## config.mk

```make
export PLATFORM = asap7
export DESIGN_NAME = fb_write_scheduler_flat
export DESIGN_NICKNAME = d
export VERILOG_FILES = /design/src/rtl/fb_pkg.sv /design/src/rtl/fb_write_scheduler_if.sv /design/src/rtl/rect_fill_walker.sv /design/src/rtl/fb_write_scheduler.sv /design/src/flat_wrapper.sv
export SDC_FILE = /design/constraint.sdc
export NUM_CORES = 1
export LEC_CHECK = 0
export BUFFER_PORTS_ARGS = -buffer_cell BUFx2_ASAP7_75t_R
export CAP_MARGIN = 20
export CORE_ASPECT_RATIO = 1.25
export CORE_UTILIZATION = 50
export CORNER = BC
export CTS_CLUSTER_SIZE = 8
export DETAILED_ROUTE_END_ITERATION = 8
export GPL_ROUTABILITY_DRIVEN = 0
export GPL_TIMING_DRIVEN = 0
export PLACE_DENSITY = 0.83
export SETUP_SLACK_MARGIN = 10.0
export SLEW_MARGIN = 20
export SYNTH_ARGS = -nofsm -noshare
export SYNTH_HDL_FRONTEND = slang
export SYNTH_SLANG_ARGS = --single-unit
```

## constraint.sdc

```tcl
# times in ps, capacitances in fF
create_clock -name dataClock -period 630 [get_ports dataClock]
set_input_delay 31.5 -clock dataClock [delete_from_list [all_inputs] [get_ports dataClock]]
set_output_delay 31.5 -clock dataClock [all_outputs]
set_load 2 [all_outputs]
```

## src/rtl/fb_pkg.sv

```systemverilog
// Shared framebuffer constants, RGB565 field layout and fill-walker state encoding.
// Latency: n/a (declarations only).
// Backpressure: n/a.
//
// Contents: FB_W/FB_H/ADDR_W geometry, coordinate/counter widths, RGB565 field
// positions (shared with the VGA output path), walker_state_t, fb_addr().
package fb_pkg;

  localparam int FB_W    = 400;
  localparam int FB_H    = 300;
  localparam int ADDR_W  = 17;
  localparam int COORD_W = 9;
  // Walker coordinates can run past 511 (x0 + w - 1 up to 1021), so they carry one extra bit.
  localparam int CNT_W   = 10;
  localparam int COLOR_W = 16;

  // RGB565 field positions.
  localparam int RGB_R_MSB = 15;
  localparam int RGB_R_LSB = 11;
  localparam int RGB_G_MSB = 10;
  localparam int RGB_G_LSB = 5;
  localparam int RGB_B_MSB = 4;
  localparam int RGB_B_LSB = 0;

  typedef enum logic [1:0] {
    WK_IDLE   = 2'd0,
    WK_RUN    = 2'd1,
    WK_FINISH = 2'd2
  } walker_state_t;

  // Linear framebuffer address at full ADDR_W width; only meaningful for unclipped pixels.
  function automatic logic [ADDR_W-1:0] fb_addr(input logic [CNT_W-1:0] x,
                                                input logic [CNT_W-1:0] y);
    return ADDR_W'(x) + ADDR_W'(y) * ADDR_W'(FB_W);
  endfunction

endpackage

```

## src/rtl/fb_write_scheduler_if.sv

```systemverilog
// Bundle of the pixel port, fill command port and video RAM write port.
// Latency: n/a (wiring only).
// Backpressure: pixReq held until pixAck; fillStart ignored while fillBusy.
//
// master: game logic / RAM side view. slave: fb_write_scheduler view.
interface fb_write_scheduler_if;
  import fb_pkg::*;

  logic                pixReq;
  logic [COORD_W-1:0]  pixX;
  logic [COORD_W-1:0]  pixY;
  logic [COLOR_W-1:0]  pixColor;
  logic                pixAck;

  logic                fillStart;
  logic [COORD_W-1:0]  fillX;
  logic [COORD_W-1:0]  fillY;
  logic [COORD_W-1:0]  fillW;
  logic [COORD_W-1:0]  fillH;
  logic [COLOR_W-1:0]  fillColor;
  logic                fillBusy;
  logic                fillDone;

  logic [ADDR_W-1:0]   wrAddress;
  logic [COLOR_W-1:0]  wrData;
  logic                wren;

  modport master (
    output pixReq, pixX, pixY, pixColor,
    output fillStart, fillX, fillY, fillW, fillH, fillColor,
    input  pixAck, fillBusy, fillDone,
    input  wrAddress, wrData, wren
  );

  modport slave (
    input  pixReq, pixX, pixY, pixColor,
    input  fillStart, fillX, fillY, fillW, fillH, fillColor,
    output pixAck, fillBusy, fillDone,
    output wrAddress, wrData, wren
  );

endinterface

```

## src/rtl/rect_fill_walker.sv

```systemverilog
// Rectangle walker: offers one (cx,cy) pixel per cycle in raster order until w*h grants.
// Latency: first pixel offered the cycle after an accepted start; done pulses 2 cycles after the last grant.
// Backpressure: holds the current pixel until i_grant; i_start ignored unless IDLE.
//
// Ports: i_start + i_x/i_y/i_w/i_h/i_color (command), i_grant (pixel consumed),
//        o_vld/o_x/o_y/o_color/o_last (offered pixel), o_busy, o_done.
module rect_fill_walker
  import fb_pkg::*;
(
  input  logic               dataClock,
  input  logic               reset,
  input  logic               i_start,
  input  logic [COORD_W-1:0] i_x,
  input  logic [COORD_W-1:0] i_y,
  input  logic [COORD_W-1:0] i_w,
  input  logic [COORD_W-1:0] i_h,
  input  logic [COLOR_W-1:0] i_color,
  input  logic               i_grant,
  output logic               o_vld,
  output logic               o_last,
  output logic [CNT_W-1:0]   o_x,
  output logic [CNT_W-1:0]   o_y,
  output logic [COLOR_W-1:0] o_color,
  output logic               o_busy,
  output logic               o_done
);

  walker_state_t      r_state;
  walker_state_t      w_state_next;
  logic [COORD_W-1:0] r_x0;
  logic [COORD_W-1:0] r_y0;
  logic [COORD_W-1:0] r_w;
  logic [COORD_W-1:0] r_h;
  logic [COLOR_W-1:0] r_color;
  logic [CNT_W-1:0]   r_cx;
  logic [CNT_W-1:0]   r_cy;
  logic               r_done;

  logic [CNT_W-1:0]   w_x_end;
  logic [CNT_W-1:0]   w_y_end;
  logic               w_row_end;
  logic               w_last;
  logic               w_accept;

  // Only meaningful in RUN, where w and h are both non-zero.
  assign w_x_end   = {1'b0, r_x0} + {1'b0, r_w} - CNT_W'(1);
  assign w_y_end   = {1'b0, r_y0} + {1'b0, r_h} - CNT_W'(1);
  assign w_row_end = (r_cx == w_x_end);
  assign w_last    = w_row_end && (r_cy == w_y_end);
  assign w_accept  = (r_state == WK_IDLE) && i_start;

  always_ff @(posedge dataClock) begin
    if (reset) begin
      r_state <= WK_IDLE;
      r_done  <= 1'b0;
    end else begin
      r_state <= w_state_next;
      // Registered so done lands one cycle after FINISH, the same cycle busy drops.
      r_done  <= (r_state == WK_FINISH);
    end
  end

  always_comb begin
    w_state_next = r_state;
    o_vld        = 1'b0;
    o_busy       = 1'b0;
    case (r_state)
      WK_IDLE: begin
        if (i_start) begin
          w_state_next = ((i_w == '0) || (i_h == '0)) ? WK_FINISH : WK_RUN;
        end
      end
      WK_RUN: begin
        o_vld  = 1'b1;
        o_busy = 1'b1;
        if (i_grant && w_last) begin
          w_state_next = WK_FINISH;
        end
      end
      WK_FINISH: begin
        o_busy       = 1'b1;
        w_state_next = WK_IDLE;
      end
      default: begin
        w_state_next = WK_IDLE;
      end
    endcase
  end

  always_ff @(posedge dataClock) begin
    if (reset) begin
      r_x0    <= '0;
      r_y0    <= '0;
      r_w     <= '0;
      r_h     <= '0;
      r_color <= '0;
      r_cx    <= '0;
      r_cy    <= '0;
    end else if (w_accept) begin
      r_x0    <= i_x;
      r_y0    <= i_y;
      r_w     <= i_w;
      r_h     <= i_h;
      r_color <= i_color;
      r_cx    <= {1'b0, i_x};
      r_cy    <= {1'b0, i_y};
    end else if ((r_state == WK_RUN) && i_grant) begin
      if (w_row_end) begin
        r_cx <= {1'b0, r_x0};
        r_cy <= r_cy + CNT_W'(1);
      end else begin
        r_cx <= r_cx + CNT_W'(1);
      end
    end
  end

  assign o_last  = o_vld && w_last;
  assign o_x     = r_cx;
  assign o_y     = r_cy;
  assign o_color = r_color;
  assign o_done  = r_done;

endmodule

```

## src/rtl/fb_write_scheduler.sv

```systemverilog
// Shares the video RAM write port between the pixel port and the rectangle-fill walker.
// Latency: pixAck in the grant cycle; wren/wrAddress/wrData one cycle after the grant.
// Backpressure: pixReq waits for pixAck; walker stalls while the pixel port wins arbitration.
//
// Ports: dataClock, reset (sync, active-high); bus (slave): pixel port, fill command/status,
//        RAM write outputs. Clipped pixels (x >= FB_W or y >= FB_H) are granted but not written.
module fb_write_scheduler
  import fb_pkg::*;
(
  input  logic                 dataClock,
  input  logic                 reset,
  fb_write_scheduler_if.slave  bus
);

  logic               w_walk_vld;
  logic               w_walk_last;
  logic [CNT_W-1:0]   w_walk_x;
  logic [CNT_W-1:0]   w_walk_y;
  logic [COLOR_W-1:0] w_walk_color;
  logic               w_walk_busy;
  logic               w_walk_done;

  logic               w_pix_req;
  logic               w_fill_req;
  logic               w_gnt_pix;
  logic               w_gnt_fill;
  logic               w_gnt_any;
  logic [CNT_W-1:0]   w_sel_x;
  logic [CNT_W-1:0]   w_sel_y;
  logic [COLOR_W-1:0] w_sel_color;
  logic               w_clip;
  logic               w_write;

  // 0: pixel port wins the next contested cycle, 1: walker wins.
  logic               r_rr_fill;
  logic               r_wren;
  logic [ADDR_W-1:0]  r_addr;
  logic [COLOR_W-1:0] r_data;

  rect_fill_walker u_walker (
    .dataClock (dataClock),
    .reset     (reset),
    .i_start   (bus.fillStart),
    .i_x       (bus.fillX),
    .i_y       (bus.fillY),
    .i_w       (bus.fillW),
    .i_h       (bus.fillH),
    .i_color   (bus.fillColor),
    .i_grant   (w_gnt_fill),
    .o_vld     (w_walk_vld),
    .o_last    (w_walk_last),
    .o_x       (w_walk_x),
    .o_y       (w_walk_y),
    .o_color   (w_walk_color),
    .o_busy    (w_walk_busy),
    .o_done    (w_walk_done)
  );

  // No grants during reset so pixAck stays low and a mid-fill reset issues nothing further.
  assign w_pix_req  = bus.pixReq & ~reset;
  assign w_fill_req = w_walk_vld & ~reset;
  assign w_gnt_pix  = w_pix_req  & (~w_fill_req | ~r_rr_fill);
  assign w_gnt_fill = w_fill_req & (~w_pix_req  |  r_rr_fill);
  assign w_gnt_any  = w_gnt_pix | w_gnt_fill;

  assign w_sel_x     = w_gnt_pix ? {1'b0, bus.pixX} : w_walk_x;
  assign w_sel_y     = w_gnt_pix ? {1'b0, bus.pixY} : w_walk_y;
  assign w_sel_color = w_gnt_pix ? bus.pixColor     : w_walk_color;
  assign w_clip      = (w_sel_x >= CNT_W'(FB_W)) || (w_sel_y >= CNT_W'(FB_H));
  assign w_write     = w_gnt_any & ~w_clip;

  always_ff @(posedge dataClock) begin
    if (reset) begin
      r_rr_fill <= 1'b0;
      r_wren    <= 1'b0;
      r_addr    <= '0;
      r_data    <= '0;
    end else begin
      // Pointer only moves on contested cycles, giving strict alternation under contention.
      if (w_pix_req && w_fill_req) begin
        r_rr_fill <= ~r_rr_fill;
      end
      r_wren <= w_write;
      if (w_write) begin
        r_addr <= fb_addr(w_sel_x, w_sel_y);
        r_data <= w_sel_color;
      end
    end
  end

  assign bus.pixAck    = w_gnt_pix;
  assign bus.fillBusy  = w_walk_busy;
  assign bus.fillDone  = w_walk_done;
  assign bus.wren      = r_wren;
  assign bus.wrAddress = r_addr;
  assign bus.wrData    = r_data;

endmodule

```

## src/flat_wrapper.sv

```systemverilog
// flat-port wrapper written by rule: the top's interface ports become plain ports
module fb_write_scheduler_flat import fb_pkg::*;
  (dataClock, reset, bus_pixReq, bus_pixX, bus_pixY, bus_pixColor, bus_fillStart, bus_fillX, bus_fillY, bus_fillW, bus_fillH, bus_fillColor, bus_pixAck, bus_fillBusy, bus_fillDone, bus_wrAddress, bus_wrData, bus_wren);
  fb_write_scheduler_if bus_i ();
  input  logic dataClock;
  input  logic reset;
  input wire logic [$bits(bus_i.pixReq)-1:0] bus_pixReq;
  input wire logic [$bits(bus_i.pixX)-1:0] bus_pixX;
  input wire logic [$bits(bus_i.pixY)-1:0] bus_pixY;
  input wire logic [$bits(bus_i.pixColor)-1:0] bus_pixColor;
  input wire logic [$bits(bus_i.fillStart)-1:0] bus_fillStart;
  input wire logic [$bits(bus_i.fillX)-1:0] bus_fillX;
  input wire logic [$bits(bus_i.fillY)-1:0] bus_fillY;
  input wire logic [$bits(bus_i.fillW)-1:0] bus_fillW;
  input wire logic [$bits(bus_i.fillH)-1:0] bus_fillH;
  input wire logic [$bits(bus_i.fillColor)-1:0] bus_fillColor;
  output wire logic [$bits(bus_i.pixAck)-1:0] bus_pixAck;
  output wire logic [$bits(bus_i.fillBusy)-1:0] bus_fillBusy;
  output wire logic [$bits(bus_i.fillDone)-1:0] bus_fillDone;
  output wire logic [$bits(bus_i.wrAddress)-1:0] bus_wrAddress;
  output wire logic [$bits(bus_i.wrData)-1:0] bus_wrData;
  output wire logic [$bits(bus_i.wren)-1:0] bus_wren;
  assign bus_i.pixReq = bus_pixReq;
  assign bus_i.pixX = bus_pixX;
  assign bus_i.pixY = bus_pixY;
  assign bus_i.pixColor = bus_pixColor;
  assign bus_i.fillStart = bus_fillStart;
  assign bus_i.fillX = bus_fillX;
  assign bus_i.fillY = bus_fillY;
  assign bus_i.fillW = bus_fillW;
  assign bus_i.fillH = bus_fillH;
  assign bus_i.fillColor = bus_fillColor;
  assign bus_pixAck = bus_i.pixAck;
  assign bus_fillBusy = bus_i.fillBusy;
  assign bus_fillDone = bus_i.fillDone;
  assign bus_wrAddress = bus_i.wrAddress;
  assign bus_wrData = bus_i.wrData;
  assign bus_wren = bus_i.wren;
  fb_write_scheduler u_core (.dataClock(dataClock), .reset(reset), .bus(bus_i));
endmodule
```

==> results of run 1 <==
[cells in the final DEF, fill, tap and decap left out, types with 5 or more instances in the layout]
cell type  instances
AND2x2            42
AND3x1            23
AND4x1             6
AO21x1            42
AO221x1            5
AO22x1             7
AOI211x1          37
AOI21x1           10
BUFx2            218
BUFx4              9
BUFx6f             6
DFFHQNx1         110
FAx1              16
INVx1             68
MAJx2             13
NAND2x1           89
NOR2x1            37
OA211x2           73
OA21x2            32
OA22x2             8
OAI21x1           10
OR2x2             16
OR3x1             32
OR4x1             11
XNOR2x2           62
XOR2x2            26
[flip-flops by register name, indices dropped and copies added, names as in the netlist, 9 cells and up]
| signal | flops |
|---|---|
| u_core.u_walker.o_x | 10 |
| u_core.u_walker.r_x0 | 9 |
| u_core.bus.wrData | 16 |
| u_core.u_walker.o_color | 16 |
| u_core.u_walker.r_y0 | 9 |
| u_core.u_walker.r_w | 9 |
| u_core.u_walker.o_y | 10 |
| u_core.bus.wrAddress | 17 |
| u_core.u_walker.r_h | 9 |
[critical path: stages, from the launching register on]
cell	delay, ps
DFFHQNx1	52
XOR2x2	26
OR2x2	20
MAJx2	20
AO32x1	21
BUFx2	19
OA21x2	18
AO21x1	15
AO22x1	22
FAx1	17
INVx1	12
FAx1	24
INVx1	17
OR3x1	22
OA211x2	28
XOR2x2	19
OR4x1	39
OR2x2	30
OR3x1	32
OR3x1	31
OR2x2	21
XNOR2x2	20
AND3x1	18
[routing by layer]
metal | global-route usage, % | vias up | wire length (um)
M7 | 0 | - | 0
M6 | 0 | 0 | 0
M5 | 3.59 | 0 | 112
M4 | 2.26 | 93 | 215
M3 | 21.3 | 468 | 1200
M2 | 23.1 | 4457 | 860
M1 | - | 3249 | -
[power by group through the flow]
| stage | clock network [mW] | registers [mW] | logic (mW) |
|---|---|---|---|
| after floorplan | 0 | 0.333 | 0.344 |
| after global placement | 0 | 0.337 | 0.391 |
| after detailed placement | 0 | 0.337 | 0.395 |
| after CTS | 0.153 | 0.327 | 0.403 |
| after global routing | 0.160 | 0.330 | 0.418 |
| final | 0.153 | 0.328 | 0.403 |
[synth_stat cells, types with 3 or more instances]
cell type	count	area, um^2
DFFHQNx1	110	32.1
NAND2x1	89	7.79
OA211x2	73	8.51
INVx1	68	2.97
XNOR2x2	62	9.94
BUFx2	47	3.43
AND2x2	42	3.67
AO21x1	42	3.67
AOI211x1	37	6.47
NOR2x1	37	3.24
OA21x2	32	3.27
OR3x1	32	2.80
XOR2x2	26	4.17
AND3x1	23	2.01
FAx1	16	3.27
OR2x2	16	1.40
MAJx2	13	1.71
OR4x1	11	1.12
AOI21x1	10	1.17
OAI21x1	10	1.17
OA22x2	8	1.17
AO22x1	7	0.919
AND4x1	6	0.612
BUFx6f	6	0.875
AO221x1	5	0.729
AO32x1	4	0.467
XNOR2x1	3	0.525
[final cells by class]
class | count | area share, %
Clock inverter | 6 | 0.733
Sequential cell | 110 | 24.8
Buffer | 55 | 3.46
Inverter | 73 | 2.57
Timing Repair Buffer | 170 | 9.59
Multi-Input combinational cell | 616 | 55.3
Tap cell | 122 | 2.75
Clock buffer | 10 | 0.767
[cells by family after synthesis]
group | count (synthesis)
simple gates | 263
compound gates | 233
xor+xnor | 91
buf+inv | 128
flops | 110
fa+ha+maj | 29
[timing repair]
action	4_1_cts	5_1_grt
resized for setup	0	0
hold buffers	45	0
setup buffers	0	0
endpoints found under the hold margin	44	0
[per-stage QoR]
step                      worst slack, ps  cell area, um^2  util, %
after floorplan                       109              111        -
after global placement               81.6              124     56.7
after detailed placement             79.8              124     56.7
after CTS                            78.7              129     59.1
after global routing                 60.3              129     59.1
final                                77.5              129     59.1
[worst min path at each step]
stage                                            to  slack, ps
2_1_floorplan  u_core.u_walker.r_x0[0]$_SDFFE_PP0P_         36
3_3_place_gp   u_core.bus.wrAddress[1]$_SDFFE_PP0P_         40
3_5_place_dp     u_core.bus.wrData[14]$_SDFFE_PP0P_         40
4_1_cts         u_core.u_walker.o_y[7]$_SDFFE_PP0P_          4
5_1_grt        u_core.u_walker.r_y0[8]$_SDFFE_PP0P_          3
6_report        u_core.u_walker.o_y[8]$_SDFFE_PP0P_          4
==> run metrics, run 1 <==
outcome complete, no violations; Tcrit/Tclk final 87.7%; Switching Share 34.9%; Layout Cells excl Fill 1,162; FFs w/ async S/R, synth 0%; Clk network pwr share 17.3%; GRT Resource Usage Total 10.3%; syn_area_per_cell 0.130 um^2; Simple-Gate Fraction of Synth Area 21.3%; WL final 2390 um; Clock Tree Buf Depth 2; # diodes 0; setup TNS 0 ps; crit path kind flip-flop to flip-flop; total number of vias 8,267; H-tree depth 3; Storage cell area 32.1 um^2; number of I/O port buffers 125; RSZ-0062 raised after global routing no; worst-skew pair later-pin latency 53 ps; Layout Nets 1,141; worst setup path startpoint u_core.u_walker.r_x0[1]$_SDFFE_PP0P_; global-route wire length before repair 3760 um; chip width 15.3 um; Fmax 1.81 GHz; Fill cells 1,124; worst slew pin tran 56.9 ps; ys flop type DFFHQNx1; Worst EP required 674 ps; Hold Startpoint bus_fillY[8]; LEAKAGE 83.9 nW; overall power 883 uW; largest net degree at the start of global routing 21; # IOs 127; largest family of logic cells by synthesized area compound AO/OA/AOI/OAI gates; flops & latches, synth 110; DR vias/cell 7.11; total CTS buffers 9; Hold Path Class input pin to flip-flop; PD cells 6830 mW/mm^2; worst r2r dst u_core.u_walker.o_y[9]$_SDFFE_PP0P_; Adder-Cell Fraction of Synth Area 4.47%; # DRC 0; reg2reg start u_core.u_walker.r_x0[1]$_SDFFE_PP0P_; Crit Path Max Fanout 7; Seq pwr share 37.1%; chip height 18.7 um; core area 219 um^2; Peak VDD IR 2.05 mV; crit path to u_core.u_walker.o_y[9]$_SDFFE_PP0P_; skew final 4.93 ps; Mapped Area 111 um^2; remaining global-route overflow 0; final hold vios 0; layout overhead on the synthesized area 16.1%; Rows 61; CP Data Arrival Time 597 ps; R2R depth 22; placed instance count 1,101; Cells after Synth 854; cell-internal power 574 uW; clock tree sinks 110; XOR/XNOR Fraction of Synth Area 13.1%; synth unique cells 39; Post-DRT Antenna Nets 0; crit end category flip-flop; max cap viols 0; Initial Util 50.9%; Hold Path Depth 4; post-DP HPWL 1920 um; FF-to-FF setup slack 78 ps; Iteration-0 DRC Markers 143; wire per inst 2.05 um; Setup violations, final 0; Root Buffer BUFx4; clk slew on worst S/H paths 26 ps; Logic pwr share 45.6%; compound-cell area share of the yosys netlist 25.3%; die area 287 um^2; sequential-to-total area share from yosys stat 28.8%; Synthesized Nets 960; net switching power 309 uW; Pins Over Slew Limit 0; WHS 4.39 ps; Warnings, synthesis 1; vias in the first global route 7,795; CTS tree done; Slew Limit Headroom 82.2%; Critical Path Start Type flip-flop; fin crit period 552 ps; multi-input logic area 71.5 um^2; total iterations of the first detailed-routing run 4; share of post-route cells with drive strength above 1 50.4%
Note: power is estimated with default switching activity, not from simulation.
==> inputs of run 2 (changes only) <==
--- a/config.mk
+++ b/config.mk
@@ -10,11 +10,12 @@
 export CORE_ASPECT_RATIO = 1.25
 export CORE_UTILIZATION = 50
 export CORNER = BC
+export CTS_CLUSTER_DIAMETER = 8
 export CTS_CLUSTER_SIZE = 8
 export DETAILED_ROUTE_END_ITERATION = 8
 export GPL_ROUTABILITY_DRIVEN = 0
 export GPL_TIMING_DRIVEN = 0
-export PLACE_DENSITY = 0.83
+export PLACE_DENSITY = 0.82
 export SETUP_SLACK_MARGIN = 10.0
 export SLEW_MARGIN = 20
 export SYNTH_ARGS = -nofsm -noshare
==> run 2 against run 1 <==
- clock power is 22% higher
- register-to-register slack hardly changed
- first-iteration DRC count is 41% higher
- setup slack better by 0.14 ps
- largest power group unchanged
- highest routed layer unchanged
- sequential power hardly changed
- global-route usage is 0.17 points lower
- total power is 3.8% higher
- via count is 1.3% lower
- fmax hardly changed
- die area stayed put
- final area is 0.95% higher
- routed wire length is 0.75% lower
==> run metrics, run 2 (synthesized netlist as in run 1, its figures left out) <==
post-DP HPWL 1910 um (-0.75%); overall power 917 uW (+3.8%); Layout Nets 1,141 (unchanged); CTS tree done; core area 219 um^2 (unchanged); GRT Resource Usage Total 10.1% (-0.17 points); RSZ-0062 raised after global routing no; worst r2r dst u_core.u_walker.o_y[9]$_SDFFE_PP0P_; skew final 4.71 ps (-0.219 ps); GR Util M3 21.6% (+0.34 points); Root Buffer BUFx4; number of I/O port buffers 125 (unchanged); post-CTS sizing 0 (unchanged); layout overhead on the synthesized area 17.2%; clock tree sinks 110 (unchanged); Crit Path Max Fanout 7 (unchanged); total CTS buffers 9 (unchanged); # diodes 0 (unchanged); Tcrit/Tclk final 87.7% (about the same); M2 Resource Use GR 22.0% (-1.0 points); max reg flops 17 (unchanged); Rows 61 (unchanged); total iterations of the first detailed-routing run 4 (unchanged); max cap viols 0 (unchanged); Pins Over Slew Limit 0 (unchanged); FF-to-FF setup slack 78 ps (about the same); WL final 2370 um (-0.75%); GR peak layer M2; fin crit period 552 ps (-0.139 ps); Worst EP required 674 ps (about the same); largest net degree at the start of global routing 22 (+4.8%); fin area 130 um^2 (+0.95%); PD cells 7030 mW/mm^2 (+2.9%); commonest non-fill, non-tap cell in the layout BUFx2; Fmax 1.81 GHz (about the same); remaining global-route overflow 0 (unchanged); worst-skew pair later-pin latency 53 ps (about the same); Initial Util 50.9% (unchanged); Iteration-0 DRC Markers 201 (+41%); crit path kind flip-flop to flip-flop; setup TNS 0 ps (unchanged); Slew Limit Headroom 82.3% (about the same); M2 wire length 844 um (-1.9%); outcome complete, no violations; DP Worst Slack 82.6 ps (+2.87 ps); # DRC 0 (unchanged); R2R depth 22 (unchanged); crit end category flip-flop; grt M4 use 2.30% (+0.042 points); final hold vios 0 (unchanged); reg2reg start u_core.u_walker.r_x0[1]$_SDFFE_PP0P_; M3 wire len 1210 um (+0.92%); Placement Cell Area 124 um^2 (unchanged); Hold Path Class input pin to flip-flop; end of the worst hold path u_core.u_walker.r_y0[0]$_SDFFE_PP0P_; # IOs 127 (unchanged); worst slew pin tran 56.8 ps (-0.148 ps); clk slew on worst S/H paths 28 ps (+2 ps); die area 287 um^2 (unchanged); CP Data Arrival Time 596 ps (about the same); total number of vias 8,161 (-1.3%); chip height 18.7 um (unchanged); routed wl M4 220 um (+2.3%); H-tree depth 3 (unchanged); post-route setup slack 77.7 ps (+0.139 ps); setup bufs post-CTS 0 (unchanged); Peak VDD IR 2.69 mV (+31%); Clock Tree Buf Depth 2 (unchanged); Hold Startpoint bus_fillY[0]; global-route wire length before repair 3670 um (-2.2%); wire per inst 2.04 um (-0.75%); most frequent cells in the layout BUFx2, DFFHQNx1, NAND2x1, OA211x2, INVx1; share of post-route cells with drive strength above 1 50.4% (unchanged); Setup violations, final 0 (unchanged); WHS 4.57 ps (+0.182 ps); Post-DRT Antenna Nets 0 (unchanged); LEAKAGE 84.5 nW (+0.74%); vias in the first global route 7,668 (-1.6%); chip width 15.3 um (unchanged); Hold Path Depth 4 (unchanged); Critical Path Start Type flip-flop; DR vias/cell 7.02 (-1.3%)
-- run 2: critical path: stages (launching register included) --
cell	delay [ps]
DFFHQNx1	52
XOR2x2	26
OR2x2	20
MAJx2	20
AO32x1	21
BUFx2	19
OA21x2	18
AO21x1	15
AO22x1	22
FAx1	16
INVx1	12
FAx1	24
INVx1	17
OR3x1	22
OA211x2	27
XOR2x2	19
OR4x1	39
OR2x2	31
OR3x1	31
OR3x1	30
OR2x2	20
XNOR2x2	20
AND3x1	17
-- run 2: worst max-delay path by stage --
stage,endpoint,from,slack [ps]
CTS,u_core.u_walker.o_y[9]$_SDFFE_PP0P_,u_core.u_walker.r_x0[1]$_SDFFE_PP0P_,82
global route,u_core.u_walker.o_y[9]$_SDFFE_PP0P_,u_core.u_walker.r_x0[1]$_SDFFE_PP0P_,67
finish,u_core.u_walker.o_y[9]$_SDFFE_PP0P_,u_core.u_walker.r_x0[1]$_SDFFE_PP0P_,78
detailed placement,u_core.u_walker.o_y[9]$_SDFFE_PP0P_,u_core.u_walker.r_x0[1]$_SDFFE_PP0P_,83
global placement,u_core.u_walker.o_y[9]$_SDFFE_PP0P_,u_core.u_walker.r_x0[1]$_SDFFE_PP0P_,85
floorplan,u_core.u_walker.o_y[9]$_SDFFE_PP0P_,u_core.u_walker.r_x0[1]$_SDFFE_PP0P_,109
-- run 2: what timing repair did --
| action | in CTS | in global routing |
|---|---|---|
| setup endpoints to repair | 0 | 0 |
| hold buffers | 45 | 0 |
| endpoints found under the hold margin | 44 | 0 |
-- run 2: final cells by class --
| class | instances | area (um^2) |
|---|---|---|
| buffer | 55 | 4.48 |
| clock buffer | 11 | 1.59 |
| clock inverter | 5 | 1.57 |
| fill | 1131 | 88.3 |
| inverter | 73 | 3.32 |
| multi-input combinational | 616 | 71.5 |
| sequential | 110 | 32.1 |
| tap | 122 | 3.56 |
| timing repair buffer | 170 | 12.4 |
-- run 2: routing by layer --
layer	vias to the layer above	share of wire, %
M6	0	0
M7	-	0
M3	451	51
M2	4380	36
M4	80	9.3
M5	0	4.0
M1	3250	-
-- run 2: metrics by stage --
step / cells / util, %
CTS: 1162 / 59.6
global placement: 1101 / 56.7
detailed placement: 1101 / 56.7
finish: 1162 / 59.6
global route: 1162 / 59.6
floorplan: 854 / -
-- run 2: where the power goes --
part,switching [mW],internal (mW)
sequential,0.0268,0.301
combinational,0.176,0.226
clock,0.109,0.0778
==> inputs of run 3 (changes only) <==
--- a/config.mk
+++ b/config.mk
@@ -5,7 +5,7 @@
 export SDC_FILE = /design/constraint.sdc
 export NUM_CORES = 1
 export LEC_CHECK = 0
-export BUFFER_PORTS_ARGS = -buffer_cell BUFx2_ASAP7_75t_R
+export BUFFER_PORTS_ARGS = -buffer_cell BUFx3_ASAP7_75t_R
 export CAP_MARGIN = 20
 export CORE_ASPECT_RATIO = 1.25
 export CORE_UTILIZATION = 50
==> run 3 against run 2 <==
- clock power down 6%
- fmax down 0.37%
- sequential power about the same
- critical path type unchanged
==> run metrics, run 3 (synthesized netlist as in run 1, its figures left out) <==
global-route wire length before repair 3720 um (+1.1%); # IOs 127 (unchanged); total iterations of the first detailed-routing run 5 (+1); reg2reg start u_core.u_walker.r_x0[1]$_SDFFE_PP0P_; Peak VDD IR 2.00 mV (-25%); remaining global-route overflow 0 (unchanged); GRT Resource Usage Total 10.2% (+0.072 points); total CTS buffers 9 (unchanged); PD cells 6920 mW/mm^2 (-1.5%); CP Data Arrival Time 599 ps (+2 ps); FF-to-FF setup slack 76 ps (-2 ps); share of post-route cells with drive strength above 1 50.4% (unchanged); cell count along the critical path 22 (unchanged); Initial Util 50.9% (unchanged); Tcrit/Tclk final 88.0% (+0.32 points); fin crit period 554 ps (+2.03 ps); Slowest-stage cell, CP DFFHQNx1; clock tree sinks 110 (unchanged); post-DP HPWL 1910 um (about the same); wire per inst 2.07 um (+1.4%); core area 219 um^2 (unchanged); worst slew pin tran 56.2 ps (-0.617 ps); multi-input logic area 71.5 um^2 (unchanged); Fmax 1.80 GHz (-0.37%); skew final 3.89 ps (-0.818 ps); Setup violations, final 0 (unchanged); CTS tree done; Clock Tree Buf Depth 2 (unchanged); LEAKAGE 87.2 nW (+3.1%); # DRC 0 (unchanged); chip width 15.3 um (unchanged); cell breakdown of the critical path XOR2x2, OR2x2, MAJx2, AO32x1, BUFx2, OA21x2, AO21x1, AO22x1, FAx1, INVx1, FAx1, INVx1, OR3x1, OA211x2, XOR2x2, OR4x1, OR2x2, OR3x1, OR3x1, OR2x2, XNOR2x2, AND3x1; outcome complete, no violations; most frequent cells in the layout BUFx3, DFFHQNx1, BUFx2, NAND2x1, OA211x2; Pins Over Slew Limit 0 (unchanged); setup TNS 0 ps (unchanged); Slowest Stage Delay on Critical Path 53 ps (about the same); DR vias/cell 7.07 (+0.70%); largest net degree at the start of global routing 21 (-4.5%); final hold vios 0 (unchanged); clk slew on worst S/H paths 27 ps (about the same); worst-skew pair later-pin latency 53 ps (about the same); Hold Path Class input pin to flip-flop; Worst EP required 674 ps (about the same); worst r2r dst u_core.u_walker.o_y[9]$_SDFFE_PP0P_; worst setup path startpoint u_core.u_walker.r_x0[1]$_SDFFE_PP0P_; Iteration-0 DRC Markers 181 (-10%); post-CTS sizing 0 (unchanged); Root Buffer BUFx4; RSZ-0062 raised after global routing no; Rows 61 (unchanged); Critical Path Start Type flip-flop; Placement Cell Area 126 um^2 (+1.5%); H-tree depth 3 (unchanged); CP top delay family simple AND/OR/NAND/NOR gates; chip height 18.7 um (unchanged); max cap viols 0 (unchanged); number of I/O port buffers 125 (unchanged); fin area 132 um^2 (+1.2%); vias in the first global route 7,557 (-1.4%); Fill cells 1,105 (-2.3%); Crit Path Max Fanout 7 (unchanged); crit path to u_core.u_walker.o_y[9]$_SDFFE_PP0P_; commonest non-fill, non-tap cell in the layout BUFx3; crit path kind flip-flop to flip-flop; Layout Nets 1,141 (unchanged); layout overhead on the synthesized area 18.6%; total number of vias 8,218 (+0.70%); max reg flops 17 (unchanged); WL final 2400 um (+1.4%); Util after Layout 60.4% (+0.73 points); die area 287 um^2 (unchanged); R2R depth 22 (unchanged); Slew Limit Headroom 82.5% (+0.19 points); Worst Path Buf+Inv 3 (unchanged); Post-DRT Antenna Nets 0 (unchanged); # diodes 0 (unchanged); Storage cell area 32.1 um^2 (unchanged); crit end category flip-flop; WHS 2.44 ps (-2.13 ps)
## run 3: cell count changes in the layout (fill, tap and decap cells not counted)
cell and change:
INVx6 -1, CKINVDCx9p33 -1, INVx3 +1, BUFx2 -125
BUFx12 -1, BUFx3 +125, BUFx4f +1, CKINVDCx6p67 +1
## run 3: per-layer routing
layer | wire, um | global-route usage, % | vias up
M7 | 0 | 0 | -
M5 | 93 | 3.06 | 0
M3 | 1240 | 21.8 | 433
M1 | - | - | 3249
M4 | 209 | 2.33 | 86
M2 | 862 | 22.3 | 4450
M6 | 0 | 0 | 0
## run 3: how the worst min path moves through the flow
| stage | start | end | slack (ps) | cells past startpoint |
|---|---|---|---|---|
| floorplan | bus_fillX[0] | u_core.u_walker.r_x0[0]$_SDFFE_PP0P_ | 36 | 2 |
| global placement | u_core.bus.wrData[14]$_SDFFE_PP0P_ | u_core.bus.wrData[14]$_SDFFE_PP0P_ | 40 | 1 |
| detailed placement | u_core.bus.wrData[6]$_SDFFE_PP0P_ | u_core.bus.wrData[6]$_SDFFE_PP0P_ | 40 | 1 |
| CTS | reset | u_core.u_walker.r_x0[3]$_SDFFE_PP0P_ | 0.3 | 3 |
| global route | reset | u_core.u_walker.r_x0[2]$_SDFFE_PP0P_ | 0.8 | 3 |
| finish | reset | u_core.u_walker.r_x0[3]$_SDFFE_PP0P_ | 2 | 3 |
## run 3: area by class of cell
| cell class | instances | area share (%) |
|---|---|---|
| Sequential cell | 110 | 24.3 |
| Buffer | 55 | 3.39 |
| Timing Repair Buffer | 170 | 10.8 |
| Multi-Input combinational cell | 616 | 54.1 |
| Inverter | 73 | 2.52 |
| Clock inverter | 5 | 1.12 |
| Clock buffer | 11 | 1.12 |
| Tap cell | 122 | 2.69 |
## run 3: worst reg2reg max path: cells and delay by family, from the launching register on
family,cells,stage delay (ps)
adders and majority gates,3,61
buffers and inverters,3,48
and+or+nand+nor,8,215
AOI/OAI and AO/OA,5,103
DFF,1,53
xor gates and xnor gates,3,66
## run 3: report_power, final
group	internal (mW)	switching, mW	total [mW]
logic	0.234	0.176	0.411
clock network	0.0694	0.106	0.176
registers	0.301	0.0268	0.328
## run 3: what timing repair did
item                       in CTS  in global routing
hold endpoints to repair       44                  0
setup buffers                   0                  0
setup endpoints to repair       0                  0
hold buffers                   45                  0
## run 3: through the flow
stage	std cells	worst slack [ps]	total power [mW]
CTS	1162	79.5	0.914
detailed placement	1101	80.2	0.741
finish	1162	75.6	0.914
floorplan	854	109	0.677
global route	1162	64.5	0.939
global placement	1101	82.6	0.737
